Note: the PDK is modified. The flow below ran on IHP SG13G2 with a modified .lib file, in which the cells' delays, pin capacitances and power were randomly rescaled. The results are therefore not those of the original IHP SG13G2. The other PDK files (.lef, .gds, wire RC) are unchanged.

$ cat config.mk
export PLATFORM = ihp-sg13g2
export DESIGN_NAME = debounce_fsm
export DESIGN_NICKNAME = d
export VERILOG_FILES = /design/src/rtl/uart_pkg.sv /design/src/rtl/sync_2ff.sv /design/src/rtl/debounce_fsm.sv
export SDC_FILE = /design/constraint.sdc
export NUM_CORES = 1
export LEC_CHECK = 0
export BUFFER_PORTS_ARGS = -buffer_cell sg13g2_buf_2
export CORE_UTILIZATION = 39
export DETAILED_ROUTE_END_ITERATION = 7
export GPL_TIMING_DRIVEN = 0
export LIB_FILES = /design/modified/sg13g2_stdcell_typ_1p20V_25C.lib
export PLACE_DENSITY_LB_ADDON = 0.05
export SLEW_MARGIN = 20
export SYNTH_ARGS = -nofsm -noshare
export SYNTH_HDL_FRONTEND = slang
export SYNTH_SLANG_ARGS = --single-unit
$ cat constraint.sdc
create_clock -name clk -period 3.3 [get_ports clk]
set_input_delay 0 -clock clk [delete_from_list [all_inputs] [get_ports clk]]
set_output_delay 0 -clock clk [all_outputs]
set_load 0.03 [all_outputs]
$ cat src/rtl/uart_pkg.sv
// Shared definitions for the board-input conditioning blocks (debounce, edge detect, UART load).
package uart_pkg;

  // Stability window that is reused by every board-input block: 10 ms at 100 MHz.
  localparam int unsigned DEFAULT_STABLE_CNT = 1000000;
  localparam int unsigned DEFAULT_CNT_W      = 20;

  // Debounce FSM state encoding. Neighbouring states differ in exactly one bit.
  localparam int unsigned STATE_W = 2;
  typedef logic [STATE_W-1:0] state_t;

  localparam logic [1:0] IDLE_LOW  = 2'b00;
  localparam logic [1:0] WAIT_HIGH = 2'b01;
  localparam logic [1:0] IDLE_HIGH = 2'b11;
  localparam logic [1:0] WAIT_LOW  = 2'b10;

  // True while a candidate transition is being qualified.
  function automatic logic is_wait_state(input state_t st);
    return (st == WAIT_HIGH) || (st == WAIT_LOW);
  endfunction

endpackage

$ cat src/rtl/sync_2ff.sv
// Two-flop synchronizer for a single asynchronous bit, synchronous active-low reset.
module sync_2ff (
  input  logic clk,
  input  logic reset,
  input  logic d,
  output logic q
);

  logic meta;

  // Shift the raw bit through two flops; both clear on reset.
  always_ff @(posedge clk) begin
    if (!reset) begin
      meta <= 1'b0;
      q    <= 1'b0;
    end else begin
      meta <= d;
      q    <= meta;
    end
  end

endmodule

$ cat src/rtl/debounce_fsm.sv
// Debounces a raw pad input into a clean registered level for the downstream edge detector.
// Optional macro DEBOUNCE_SYNC_EN inserts a 2-flop synchronizer on d_in (2 extra cycles of latency);
// without it the FSM samples d_in directly, for inputs that are already synchronous.
module debounce_fsm
  import uart_pkg::*;
#(
  parameter int unsigned STABLE_CNT = DEFAULT_STABLE_CNT,
  parameter int unsigned CNT_W      = DEFAULT_CNT_W
) (
  input  logic clk,
  input  logic reset,
  input  logic d_in,
  output logic d_out,
  output logic busy
);

  // Count value reached on the last stable edge of a qualification window.
  localparam logic [CNT_W-1:0] CNT_LAST = CNT_W'(STABLE_CNT - 1);

  logic             s;
  state_t           state;
  state_t           state_n;
  logic [CNT_W-1:0] cnt;
  logic [CNT_W-1:0] cnt_n;
  logic             d_out_n;
  logic             busy_n;

`ifdef DEBOUNCE_SYNC_EN
  // Bring the asynchronous pad into the clk domain before the FSM looks at it.
  sync_2ff u_sync (
    .clk   (clk),
    .reset (reset),
    .d     (d_in),
    .q     (s)
  );
`else
  // Input is already synchronous; sample it directly.
  assign s = d_in;
`endif

  // State, counter and output registers; reset aborts any qualification in progress.
  always_ff @(posedge clk) begin
    if (!reset) begin
      state <= IDLE_LOW;
      cnt   <= '0;
      d_out <= 1'b0;
      busy  <= 1'b0;
    end else begin
      state <= state_n;
      cnt   <= cnt_n;
      d_out <= d_out_n;
      busy  <= busy_n;
    end
  end

  // Next-state logic: a bounce always beats the terminal-count compare.
  always_comb begin
    state_n = state;
    cnt_n   = cnt;
    d_out_n = d_out;
    case (state)
      IDLE_LOW: begin
        if (s) begin
          state_n = WAIT_HIGH;
          cnt_n   = '0;
        end
      end
      WAIT_HIGH: begin
        if (!s) begin
          state_n = IDLE_LOW;
          cnt_n   = '0;
        end else if (cnt == CNT_LAST) begin
          state_n = IDLE_HIGH;
          cnt_n   = '0;
          d_out_n = 1'b1;
        end else begin
          cnt_n = cnt + CNT_W'(1);
        end
      end
      IDLE_HIGH: begin
        if (!s) begin
          state_n = WAIT_LOW;
          cnt_n   = '0;
        end
      end
      WAIT_LOW: begin
        if (s) begin
          state_n = IDLE_HIGH;
          cnt_n   = '0;
        end else if (cnt == CNT_LAST) begin
          state_n = IDLE_LOW;
          cnt_n   = '0;
          d_out_n = 1'b0;
        end else begin
          cnt_n = cnt + CNT_W'(1);
        end
      end
      default: begin
        state_n = IDLE_LOW;
        cnt_n   = '0;
        d_out_n = 1'b0;
      end
    endcase
  end

  // busy is registered from the decoded next state.
  always_comb begin
    busy_n = is_wait_state(state_n);
  end

endmodule

$ cat ihp-sg13g2_excerpts/config.mk
# Excerpt of ihp-sg13g2/config.mk
# A value set with ?= is a default, which the design's own settings replace.
export DONT_USE_CELLS += \
sg13g2_lgcp_1 \
sg13g2_sighold \
sg13g2_slgcp_1 \
sg13g2_dfrbp_2
export IO_PLACER_V ?= Metal2
export IO_PLACER_H ?= Metal3
export MIN_ROUTING_LAYER    ?= Metal2
export MAX_ROUTING_LAYER    ?= Metal5
$ cat ihp-sg13g2_excerpts/tech.lef
# Excerpt of ihp-sg13g2/lef/sg13g2_tech.lef
LAYER Metal2
  TYPE ROUTING ;
  DIRECTION VERTICAL ;
  PITCH 0.48 ;
  WIDTH 0.20 ;
END Metal2
LAYER Metal3
  TYPE ROUTING ;
  DIRECTION HORIZONTAL ;
  PITCH 0.42 ;
  WIDTH 0.20 ;
END Metal3
LAYER Metal4
  TYPE ROUTING ;
  DIRECTION VERTICAL ;
  PITCH 0.48 ;
  WIDTH 0.20 ;
END Metal4
LAYER Metal5
  TYPE ROUTING ;
  DIRECTION HORIZONTAL ;
  PITCH 0.42 ;
  WIDTH 0.20 ;
END Metal5
# Excerpt of ihp-sg13g2/lef/sg13g2_stdcell.lef
SITE CoreSite
  CLASS CORE ;
  SIZE 0.48 BY 3.78 ;
END CoreSite
$ cat ihp-sg13g2_excerpts/setRC.tcl
# Excerpt of ihp-sg13g2/setRC.tcl
# Resistance in kohm and capacitance in pF, per um of wire. Final timing uses extracted values instead.
set_layer_rc -layer Metal2 -resistance 2.53519E-03 -capacitance 1.69121E-04
set_layer_rc -layer Metal3 -resistance 1.54329E-03 -capacitance 1.82832E-04
set_layer_rc -layer Metal4 -resistance 6.31424E-04 -capacitance 1.66454E-04
set_layer_rc -layer Metal5 -resistance 6.84051E-04 -capacitance 8.57431E-05
set_wire_rc -signal -resistance 2.07259E-03 -capacitance 1.73072E-04
set_wire_rc -clock -resistance 2.48603E-03 -capacitance 1.44812E-04
$ cat ihp-sg13g2_excerpts/modified/cells.lib
/* Modified .lib (not the original IHP SG13G2 values) */
/* An excerpt, not the whole library; the values are the modified ones that the flow read. Cells:
   for some kinds of gate, the type with the most instances after synthesis. It also covers part of
   the worst setup path after synthesis. Some of that path's arcs have their delay table, with only
   the index points near the path's slews and loads. Further tables are examples, with their first
   few index points only. Everything else is left out. */
/* /design/modified/sg13g2_stdcell_typ_1p20V_25C.lib (modified) */
library (sg13g2_stdcell_typ_1p20V_25C) {
  delay_model : table_lookup;
  capacitive_load_unit (1,pf);
  leakage_power_unit : "1pW";
  time_unit : "1ns";
  voltage_unit : "1V";
  nom_voltage : 1.2;
  power_lut_template (POWER_7x7ds1) {
    variable_1 : input_transition_time;
    variable_2 : total_output_net_capacitance;
  }
  lu_table_template (TIMING_DELAY_7x7ds1) {
    variable_1 : input_net_transition;
    variable_2 : total_output_net_capacitance;
  }
  power_lut_template (passive_POWER_7x1ds1) {
    variable_1 : input_transition_time;
  }
  cell (sg13g2_a21oi_1) {
    area : 9.072;
    cell_leakage_power : 155.689;
    pin (Y) {
      direction : "output";
      function : "!((A1*A2)+B1)";
      timing () {
        related_pin : "A1";
        timing_sense : negative_unate;
        timing_type : combinational;
        cell_rise (TIMING_DELAY_7x7ds1) {
          index_1 ("0.0186, 0.0966, 0.174");
          index_2 ("0.001, 0.0234, 0.039");
          values ( \
            "0.0487866, 0.185851, 0.279485", \
            "0.0755537, 0.219608, 0.313684", \
            "0.0902061, 0.24799, 0.343262" \
          );
        }
      }
    }
    pin (A1) {
      direction : "input";
      capacitance : 0.00295364;
    }
    pin (A2) {
      direction : "input";
      capacitance : 0.0029885;
    }
    pin (B1) {
      direction : "input";
      capacitance : 0.00282072;
    }
  }
  cell (sg13g2_and2_1) {
    area : 9.072;
    cell_leakage_power : 155.499;
    pin (X) {
      direction : "output";
      function : "(A*B)";
    }
    pin (A) {
      direction : "input";
      capacitance : 0.00226288;
    }
    pin (B) {
      direction : "input";
      capacitance : 0.00225715;
    }
  }
  cell (sg13g2_and4_1) {
    area : 14.5152;
    pin (X) {
      direction : "output";
      function : "(A*B*C*D)";
      timing () {
        related_pin : "B";
        timing_sense : positive_unate;
        timing_type : combinational;
        cell_rise (TIMING_DELAY_7x7ds1) {
          index_1 ("0.0186, 0.0966, 0.174");
          index_2 ("0.001, 0.0234, 0.039");
          values ( \
            "0.135238, 0.223445, 0.271109", \
            "0.166469, 0.254978, 0.303142", \
            "0.191394, 0.281451, 0.329812" \
          );
        }
      }
    }
    pin (A) {
      direction : "input";
      capacitance : 0.0021091;
    }
    pin (B) {
      direction : "input";
      capacitance : 0.00222125;
    }
    pin (C) {
      direction : "input";
      capacitance : 0.00221716;
    }
    pin (D) {
      direction : "input";
      capacitance : 0.00222424;
    }
  }
  cell (sg13g2_buf_1) {
    area : 7.2576;
    cell_leakage_power : 94.8726;
    pin (X) {
      direction : "output";
      function : "A";
    }
    pin (A) {
      direction : "input";
      capacitance : 0.00239919;
    }
  }
  cell (sg13g2_buf_4) {
    area : 14.5152;
    pin (X) {
      direction : "output";
      function : "A";
      timing () {
        related_pin : "A";
        timing_sense : positive_unate;
        timing_type : combinational;
        cell_fall (TIMING_DELAY_7x7ds1) {
          index_1 ("0.0186, 0.0966");
          index_2 ("0.001, 0.0936, 0.156");
          values ( \
            "0.0487068, 0.0987839, 0.126406", \
            "0.0778792, 0.128743, 0.156488" \
          );
        }
      }
    }
    pin (A) {
      direction : "input";
      capacitance : 0.00392428;
    }
  }
  cell (sg13g2_dfrbpq_1) {
    area : 48.9888;
    cell_leakage_power : 510.516;
    pin (Q) {
      direction : "output";
      function : "IQ";
      timing () {
        related_pin : "CLK";
        timing_sense : non_unate;
        timing_type : rising_edge;
        cell_rise (TIMING_DELAY_7x7ds1) {
          index_1 ("0.0186, 0.0966");
          index_2 ("0.001, 0.0234, 0.039");
          values ( \
            "0.162564, 0.230418, 0.275467", \
            "0.201638, 0.27009, 0.315259" \
          );
        }
      }
    }
    pin (CLK) {
      direction : "input";
      capacitance : 0.00340671;
      internal_power () {
        rise_power (passive_POWER_7x1ds1) {
          index_1 ("0.0186, 0.0966, 0.174");
          values ( \
            "0.00938978, 0.00906142, 0.00908386" \
          );
        }
      }
    }
    pin (D) {
      direction : "input";
      capacitance : 0.00174613;
    }
    pin (RESET_B) {
      direction : "input";
      capacitance : 0.00625659;
    }
    ff (IQ,IQN) {
      clear : "RESET_B'";
      clocked_on : "CLK";
      next_state : "D";
    }
  }
  cell (sg13g2_inv_1) {
    area : 5.4432;
    cell_leakage_power : 62.3732;
    pin (Y) {
      direction : "output";
      function : "!(A)";
      timing () {
        related_pin : "A";
        timing_sense : negative_unate;
        timing_type : combinational;
        cell_rise (TIMING_DELAY_7x7ds1) {
          index_1 ("0.0186, 0.0966");
          index_2 ("0.001, 0.0234");
          values ( \
            "0.0193308, 0.0798031", \
            "0.0374434, 0.119736" \
          );
        }
      }
    }
    pin (A) {
      direction : "input";
      capacitance : 0.00341227;
    }
  }
  cell (sg13g2_mux2_1) {
    area : 18.144;
    cell_leakage_power : 445.874;
    pin (X) {
      direction : "output";
      function : "(!S*A0)+(S*A1)";
      timing () {
        related_pin : "A0";
        timing_sense : positive_unate;
        timing_type : combinational;
        cell_rise (TIMING_DELAY_7x7ds1) {
          index_1 ("0.0186, 0.0966");
          index_2 ("0.001, 0.0234");
          values ( \
            "0.0466575, 0.0883638", \
            "0.0676308, 0.109534" \
          );
        }
      }
    }
    pin (A0) {
      direction : "input";
      capacitance : 0.00367033;
    }
    pin (A1) {
      direction : "input";
      capacitance : 0.00380769;
    }
    pin (S) {
      direction : "input";
      capacitance : 0.00666641;
    }
  }
  cell (sg13g2_nand3_1) {
    area : 9.072;
    pin (Y) {
      direction : "output";
      function : "!(A*B*C)";
      timing () {
        related_pin : "A";
        timing_sense : negative_unate;
        timing_type : combinational;
        cell_fall (TIMING_DELAY_7x7ds1) {
          index_1 ("0.0186, 0.0966, 0.174");
          index_2 ("0.001, 0.0234, 0.039");
          values ( \
            "0.0390973, 0.160416, 0.243242", \
            "0.0617843, 0.193202, 0.2765", \
            "0.0762135, 0.224573, 0.309519" \
          );
        }
      }
    }
    pin (A) {
      direction : "input";
      capacitance : 0.0037437;
    }
    pin (B) {
      direction : "input";
      capacitance : 0.00391234;
    }
    pin (C) {
      direction : "input";
      capacitance : 0.00387292;
    }
  }
  cell (sg13g2_nand4_1) {
    area : 10.8864;
    cell_leakage_power : 117.212;
    pin (Y) {
      direction : "output";
      function : "!(A*B*C*D)";
      internal_power () {
        related_pin : "D";
        rise_power (POWER_7x7ds1) {
          index_1 ("0.0186, 0.0966, 0.174");
          index_2 ("0.001, 0.0234, 0.039");
          values ( \
            "0.00334916, 0.00329536, 0.00329152", \
            "0.00305901, 0.00317598, 0.0031028", \
            "0.00309148, 0.00309611, 0.00313243" \
          );
        }
      }
    }
    pin (A) {
      direction : "input";
      capacitance : 0.00373234;
    }
    pin (B) {
      direction : "input";
      capacitance : 0.00391344;
    }
    pin (C) {
      direction : "input";
      capacitance : 0.00393779;
    }
    pin (D) {
      direction : "input";
      capacitance : 0.00389914;
    }
  }
  cell (sg13g2_nor2_1) {
    area : 7.2576;
    cell_leakage_power : 116.093;
    pin (Y) {
      direction : "output";
      function : "!(A+B)";
      internal_power () {
        related_pin : "B";
        rise_power (POWER_7x7ds1) {
          index_1 ("0.0186, 0.0966, 0.174");
          index_2 ("0.001, 0.0234");
          values ( \
            "0.00193233, 0.00229375", \
            "0.00186016, 0.00207464", \
            "0.00199346, 0.0020555" \
          );
        }
      }
    }
    pin (A) {
      direction : "input";
      capacitance : 0.00413532;
    }
    pin (B) {
      direction : "input";
      capacitance : 0.00396992;
    }
  }
  cell (sg13g2_nor2_2) {
    area : 10.8864;
    pin (Y) {
      direction : "output";
      function : "!(A+B)";
      timing () {
        related_pin : "B";
        timing_sense : negative_unate;
        timing_type : combinational;
        cell_rise (TIMING_DELAY_7x7ds1) {
          index_1 ("0.0966, 0.174, 0.3294");
          index_2 ("0.0234, 0.039");
          values ( \
            "0.0959342, 0.129546", \
            "0.116361, 0.152946", \
            "0.147598, 0.192015" \
          );
        }
      }
    }
    pin (A) {
      direction : "input";
      capacitance : 0.00789252;
    }
    pin (B) {
      direction : "input";
      capacitance : 0.00762188;
    }
  }
  cell (sg13g2_o21ai_1) {
    area : 9.072;
    cell_leakage_power : 146.902;
    pin (Y) {
      direction : "output";
      function : "!((A1+A2)*B1)";
      timing () {
        related_pin : "A2";
        timing_sense : negative_unate;
        timing_type : combinational;
        cell_rise (TIMING_DELAY_7x7ds1) {
          index_1 ("0.0186, 0.0966");
          index_2 ("0.001, 0.0234");
          values ( \
            "0.0456174, 0.168764", \
            "0.06856, 0.196554" \
          );
        }
      }
    }
    pin (A1) {
      direction : "input";
      capacitance : 0.00458531;
    }
    pin (A2) {
      direction : "input";
      capacitance : 0.00454322;
    }
    pin (B1) {
      direction : "input";
      capacitance : 0.0043651;
    }
  }
  cell (sg13g2_or2_1) {
    area : 9.072;
    cell_leakage_power : 141.321;
    pin (X) {
      direction : "output";
      function : "(A+B)";
      timing () {
        related_pin : "A";
        timing_sense : positive_unate;
        timing_type : combinational;
        cell_rise (TIMING_DELAY_7x7ds1) {
          index_1 ("0.0186, 0.0966, 0.174");
          index_2 ("0.001, 0.0234");
          values ( \
            "0.0518574, 0.112554", \
            "0.086048, 0.147226", \
            "0.108097, 0.170075" \
          );
        }
      }
    }
    pin (A) {
      direction : "input";
      capacitance : 0.00227125;
    }
    pin (B) {
      direction : "input";
      capacitance : 0.00211335;
    }
  }
  cell (sg13g2_tiehi) {
    area : 7.2576;
    cell_leakage_power : 61.5501;
    pin (L_HI) {
      direction : "output";
      function : "1";
    }
  }
  cell (sg13g2_xor2_1) {
    area : 14.5152;
    cell_leakage_power : 158.943;
    pin (X) {
      direction : "output";
      function : "(A^B)";
      timing () {
        related_pin : "A";
        timing_sense : non_unate;
        timing_type : combinational;
        cell_rise (TIMING_DELAY_7x7ds1) {
          index_1 ("0.0186, 0.0966");
          index_2 ("0.001, 0.0234");
          values ( \
            "0.0434574, 0.141094", \
            "0.0646313, 0.165588" \
          );
        }
      }
    }
    pin (A) {
      direction : "input";
      capacitance : 0.00528565;
    }
    pin (B) {
      direction : "input";
      capacitance : 0.00472476;
    }
  }
}
Results with the modified .lib:
# Cells and area after synthesis, for the excerpt's cell types
# cell count area_um2
set synth_cell_usage {}
lappend synth_cell_usage {dfrbpq_1 24 1175.7}
lappend synth_cell_usage {nor2_1 19 137.9}
lappend synth_cell_usage {nand4_1 16 174.2}
lappend synth_cell_usage {nand3_1 16 145.2}
lappend synth_cell_usage {a21oi_1 15 136.1}
lappend synth_cell_usage {inv_1 13 70.8}
lappend synth_cell_usage {o21ai_1 9 81.6}
lappend synth_cell_usage {buf_1 7 50.8}
lappend synth_cell_usage {and2_1 6 54.4}
lappend synth_cell_usage {xor2_1 5 72.6}
lappend synth_cell_usage {mux2_1 3 54.4}
lappend synth_cell_usage {and4_1 3 43.5}
lappend synth_cell_usage {or2_1 3 27.2}
lappend synth_cell_usage {buf_4 2 29.0}
lappend synth_cell_usage {nor2_2 1 10.9}
lappend synth_cell_usage {tiehi 1 7.3}
lappend synth_cell_usage {{types not in the excerpt (12)} 45 440.8}
lappend synth_cell_usage {total 188 2712.5}

# Slew, load and delay along the worst setup path after synthesis
# Ideal clock, no wire load.
dict set report synth_path_start {
  path_kind {register to register}
  launch_clk_at_ns 0.0000
}
# cell arc edges input_transition_ns output_load_pF cell_delay_ns out_arrival_ns
set synth_path_arcs {}
lappend synth_path_arcs {dfrbpq_1 {CLK to Q} {rise to rise} 0.0000 0.0133 0.1904 0.1904}
lappend synth_path_arcs {nand4_1 {D to Y} {rise to fall} 0.0669 0.0271 0.2744 0.4648}
lappend synth_path_arcs {nor2_2 {B to Y} {fall to rise} 0.2875 0.0288 0.1538 0.6186}
lappend synth_path_arcs {nand3_1 {A to Y} {rise to fall} 0.1308 0.0038 0.0853 0.7039}
lappend synth_path_arcs {buf_4 {A to X} {fall to fall} 0.0663 0.0303 0.0825 0.7864}
lappend synth_path_arcs {o21ai_1 {A2 to Y} {fall to rise} 0.0304 0.0022 0.0560 0.8424}
lappend synth_path_arcs {and4_1 {B to X} {rise to rise} 0.0494 0.0017 0.1505 0.9929}
dict set report synth_path_end {
  arrival_time_ns 0.9929
  required_time_ns 3.1742
  slack_ns 2.1813
}

Results with the modified .lib:
==> qor.tcl <==
set qor(areaGrowthSynthToFinish_pct) 14.0
set qor(synth-seq-cells) 24
set qor(finalSetupTns_ns) 0
set qor(status) {finished, final reports clean}
set qor(dpl.hpwl_um) 3490
set qor(critical_path.startpoint_type) {register}
set qor(cp_data_arrival_time_ns) 1.43
set qor(detail_route.vias_per_cell) 5.81
set qor(worstSetupEndpointType) {register}
set qor(setup.worst_path.class) {register to register}
set qor(clock_path_buffers) 2
set qor(clock_latency_ns) 0.15
set qor(final_net_count) 237
set qor(via_count) 1347
set qor(final_hold_slack_ns) 0.286
set qor(timing.critical_path.slowest_stage_cell) {sg13g2_nand4_1}
set qor(grt_first_pass_wirelength_um) 7600
set qor(worstPathCellList) {nand4_1, nor4_2, buf_2, buf_1, and2_1, nand4_1, nand3_1}
set qor(die_w_um) 118
set qor(p_leak_nw) 241
set qor(synth.distinct_cells) 28
set qor(numPortBuffers) 3
set qor(synth.avg_cell_area_um2) 14.4
set qor(grt_pass1_vias) 1343
set qor(finish.utilization_pct) 46.9
set qor(netlist_area_pre_place_um2) 2710
set qor(worst_slew_margin_rel_pct) 85.8
set qor(grt_max_degree) 9
set qor(final.fill_count) 412
set qor(maxSlewViolCount) 0
set qor(synth_sequential_area_ratio_pct) 43.3
set qor(cts_htree_levels) 2
set qor(max_cap_viol_count) 0
set qor(dr_iter_0_viols) 46
set qor(register_area_um2) 1180
set qor(critical_path.max_fanout) 8
set qor(initial_antenna_violation_count) 0
set qor(avgRoutedWirePerCell_um) 19.7
set qor(fmaxAchievable_ghz) 0.713
set qor(rsz0062_at_grt) {no}
set qor(ir_drop_mv) 1.01
set qor(tritoncts_clock_tree) {done}
set qor(cts_made_buffers) 5
set qor(number_of_primary_i_o_pins) 5
set qor(metal4RoutedLength_um) 136
set qor(tightestPinTransition_ns) 0.355
set qor(metal3WireLength_um) 1980
set qor(powerDensity_nw_per_um2) 155
set qor(fin_skew_ns) 0.00238
set qor(postRouteWirelength_um) 4570
set qor(timing_hold_violations_final) 0
set qor(yosys_warnings) 1
set qor(postRouteAntennaNets) 0
set qor(clock_root_buffer_master) {sg13g2_buf_4}
set qor(commonest_non_fill_non_tap_cells_in_the_layout) {sg13g2_dfrbpq_1 (24), sg13g2_tiehi (24), sg13g2_nor2_1 (19), sg13g2_buf_1 (18)}
set qor(syn_inst_count) 188
set qor(register_to_register_setup_slack_ns) 1.90
set qor(post-route-min-period_ns) 1.40
set qor(drive_above_1_share_pct) 7.33
set qor(drcViolationCount) 0
set qor(drt_first_pass_iters) 4
set qor(timing.final.setup_violations) 0
set qor(floorplan.die_area_um2) 14000
set qor(insertedDiodeCount) 0
set qor(max_stage_delay_ns) 0.33
set qor(initial_core_util_pct) 41.2
set qor(number_of_sinks_driven_by_the_clock_tree) 24
set qor(timing.final.crit_share_pct) 42.5
set qor(routedLengthmetal2_um) 2450
set qor(floorplan.rows) 21
set qor(multiInputGateArea_um2) 1340
set qor(critPathMostFrequentCell) {sg13g2_nand4_1}
set qor(cts.reportedPaths.clkPinSlew_ns) 0.04
set qor(max_fanout_violation_count) 0
set qor(grt_use_total_pct) 4.77
set qor(routabilityCongestion) 0.436
set qor(num_tap_cells) 0
set qor(cp_data_required_time_ns) 3.33
set qor(global_route.overflow_total) 0
set qor(die_height_um) 118
set qor(hold_path.class) {primary input to register}
set qor(core_um2) 6590
## worst paths after layout
path / start / to / cells past startpoint
worst max-delay path: cnt[2] / cnt[18] / 7
worst min-delay path: d_in / state[0] / 3
worst max register to register: cnt[2] / cnt[18] / 7
worst min register to register: cnt[11] / cnt[11] / 2
## per-layer routing
metal | vias to the layer above | track usage, % | share of wire [%]
Metal1 | 739 | - | -
Metal2 | 585 | 12.2 | 54
Metal3 | 23 | 7.45 | 43
Metal4 | 0 | 0 | 3.0
Metal5 | - | 0 | 0
## power breakdown
part           switching [W]  internal [W]
Combinational      0.0000196    0.00000831
Clock              0.0000685     0.0000438
Sequential        0.00000190      0.000337
## kinds of logic after synthesis
logic type,after synthesis,synth area share (%)
xor gates and xnor gates,5,2.68
AOI/OAI and AO/OA,29,10.2
DFF,24,43.3
and+or+nand+nor,100,34.6
other,1,0.268
muxes,3,2.01
buffers and inverters,26,6.89
## metrics by stage
| stage | setup slack, ns | area [µm²] | cells | power, W |
|---|---|---|---|---|
| floorplan | 2.18 | 2880 | 211 | 0.000362 |
| global placement | 2.03 | 2910 | 214 | 0.000367 |
| detailed placement | 1.90 | 2990 | 225 | 0.000369 |
| CTS | 1.89 | 3080 | 231 | 0.000485 |
| global route | 1.78 | 3090 | 232 | 0.000503 |
| finish | 1.90 | 3090 | 232 | 0.000480 |
## synth_stat cells
cell             instances  share of area, %
sg13g2_nor3_1            4               1.3
sg13g2_o21ai_1           9               3.0
sg13g2_a22oi_1           2              0.80
sg13g2_nor4_1            4               1.6
sg13g2_or2_1             3               1.0
sg13g2_and4_1            3               1.6
sg13g2_nand3b_1          1              0.47
sg13g2_nand4_1          16               6.4
sg13g2_buf_4             2               1.1
sg13g2_a21o_1            3               1.4
sg13g2_and3_1            1              0.47
sg13g2_nor2_2            1              0.40
sg13g2_tiehi             1              0.27
sg13g2_nor2b_1           1              0.33
sg13g2_a21oi_1          15               5.0
sg13g2_dfrbpq_1         24                43
sg13g2_nor2_1           19               5.1
sg13g2_mux2_1            3               2.0
sg13g2_and2_1            6               2.0
sg13g2_nand3_1          16               5.4
sg13g2_nor4_2            2               1.6
sg13g2_nand2_1          15               4.0
sg13g2_xor2_1            5               2.7
sg13g2_buf_2             4               1.3
sg13g2_inv_1            13               2.6
sg13g2_nand2b_1          7               2.3
sg13g2_buf_1             7               1.9
sg13g2_or4_1             1              0.54
## registers in the layout, summed over array words and instances, names as in the netlist
register / cells
busy: 1
cnt: 20
d_out: 1
state: 2
## layout make-up
| cell class | count | share of cell area [%] |
|---|---|---|
| flip-flops and latches | 24 | 38.0 |
| repair buffers | 16 | 4.52 |
| plain buffers | 13 | 3.76 |
| clock buffers | 5 | 2.35 |
| multi-input cells | 137 | 43.4 |
| tie cells | 24 | 5.63 |
| inverters | 13 | 2.29 |
## repair_timing
| action | CTS | global route |
|---|---|---|
| setup buffers | 0 | 0 |
| gates resized for setup | 0 | 0 |
| hold endpoints to repair | 1 | 1 |
| endpoints found under the setup margin | 0 | 0 |
| hold buffers | 1 | 1 |
## worst max-delay path, delay by kind of cell (launching register included)
| family | cells | cell delay [ns] |
|---|---|---|
| and+or+nand+nor | 5 | 0.82 |
| buffers and inverters | 2 | 0.24 |
| DFF | 1 | 0.22 |
Note: power is estimated with default switching activity, not from simulation.
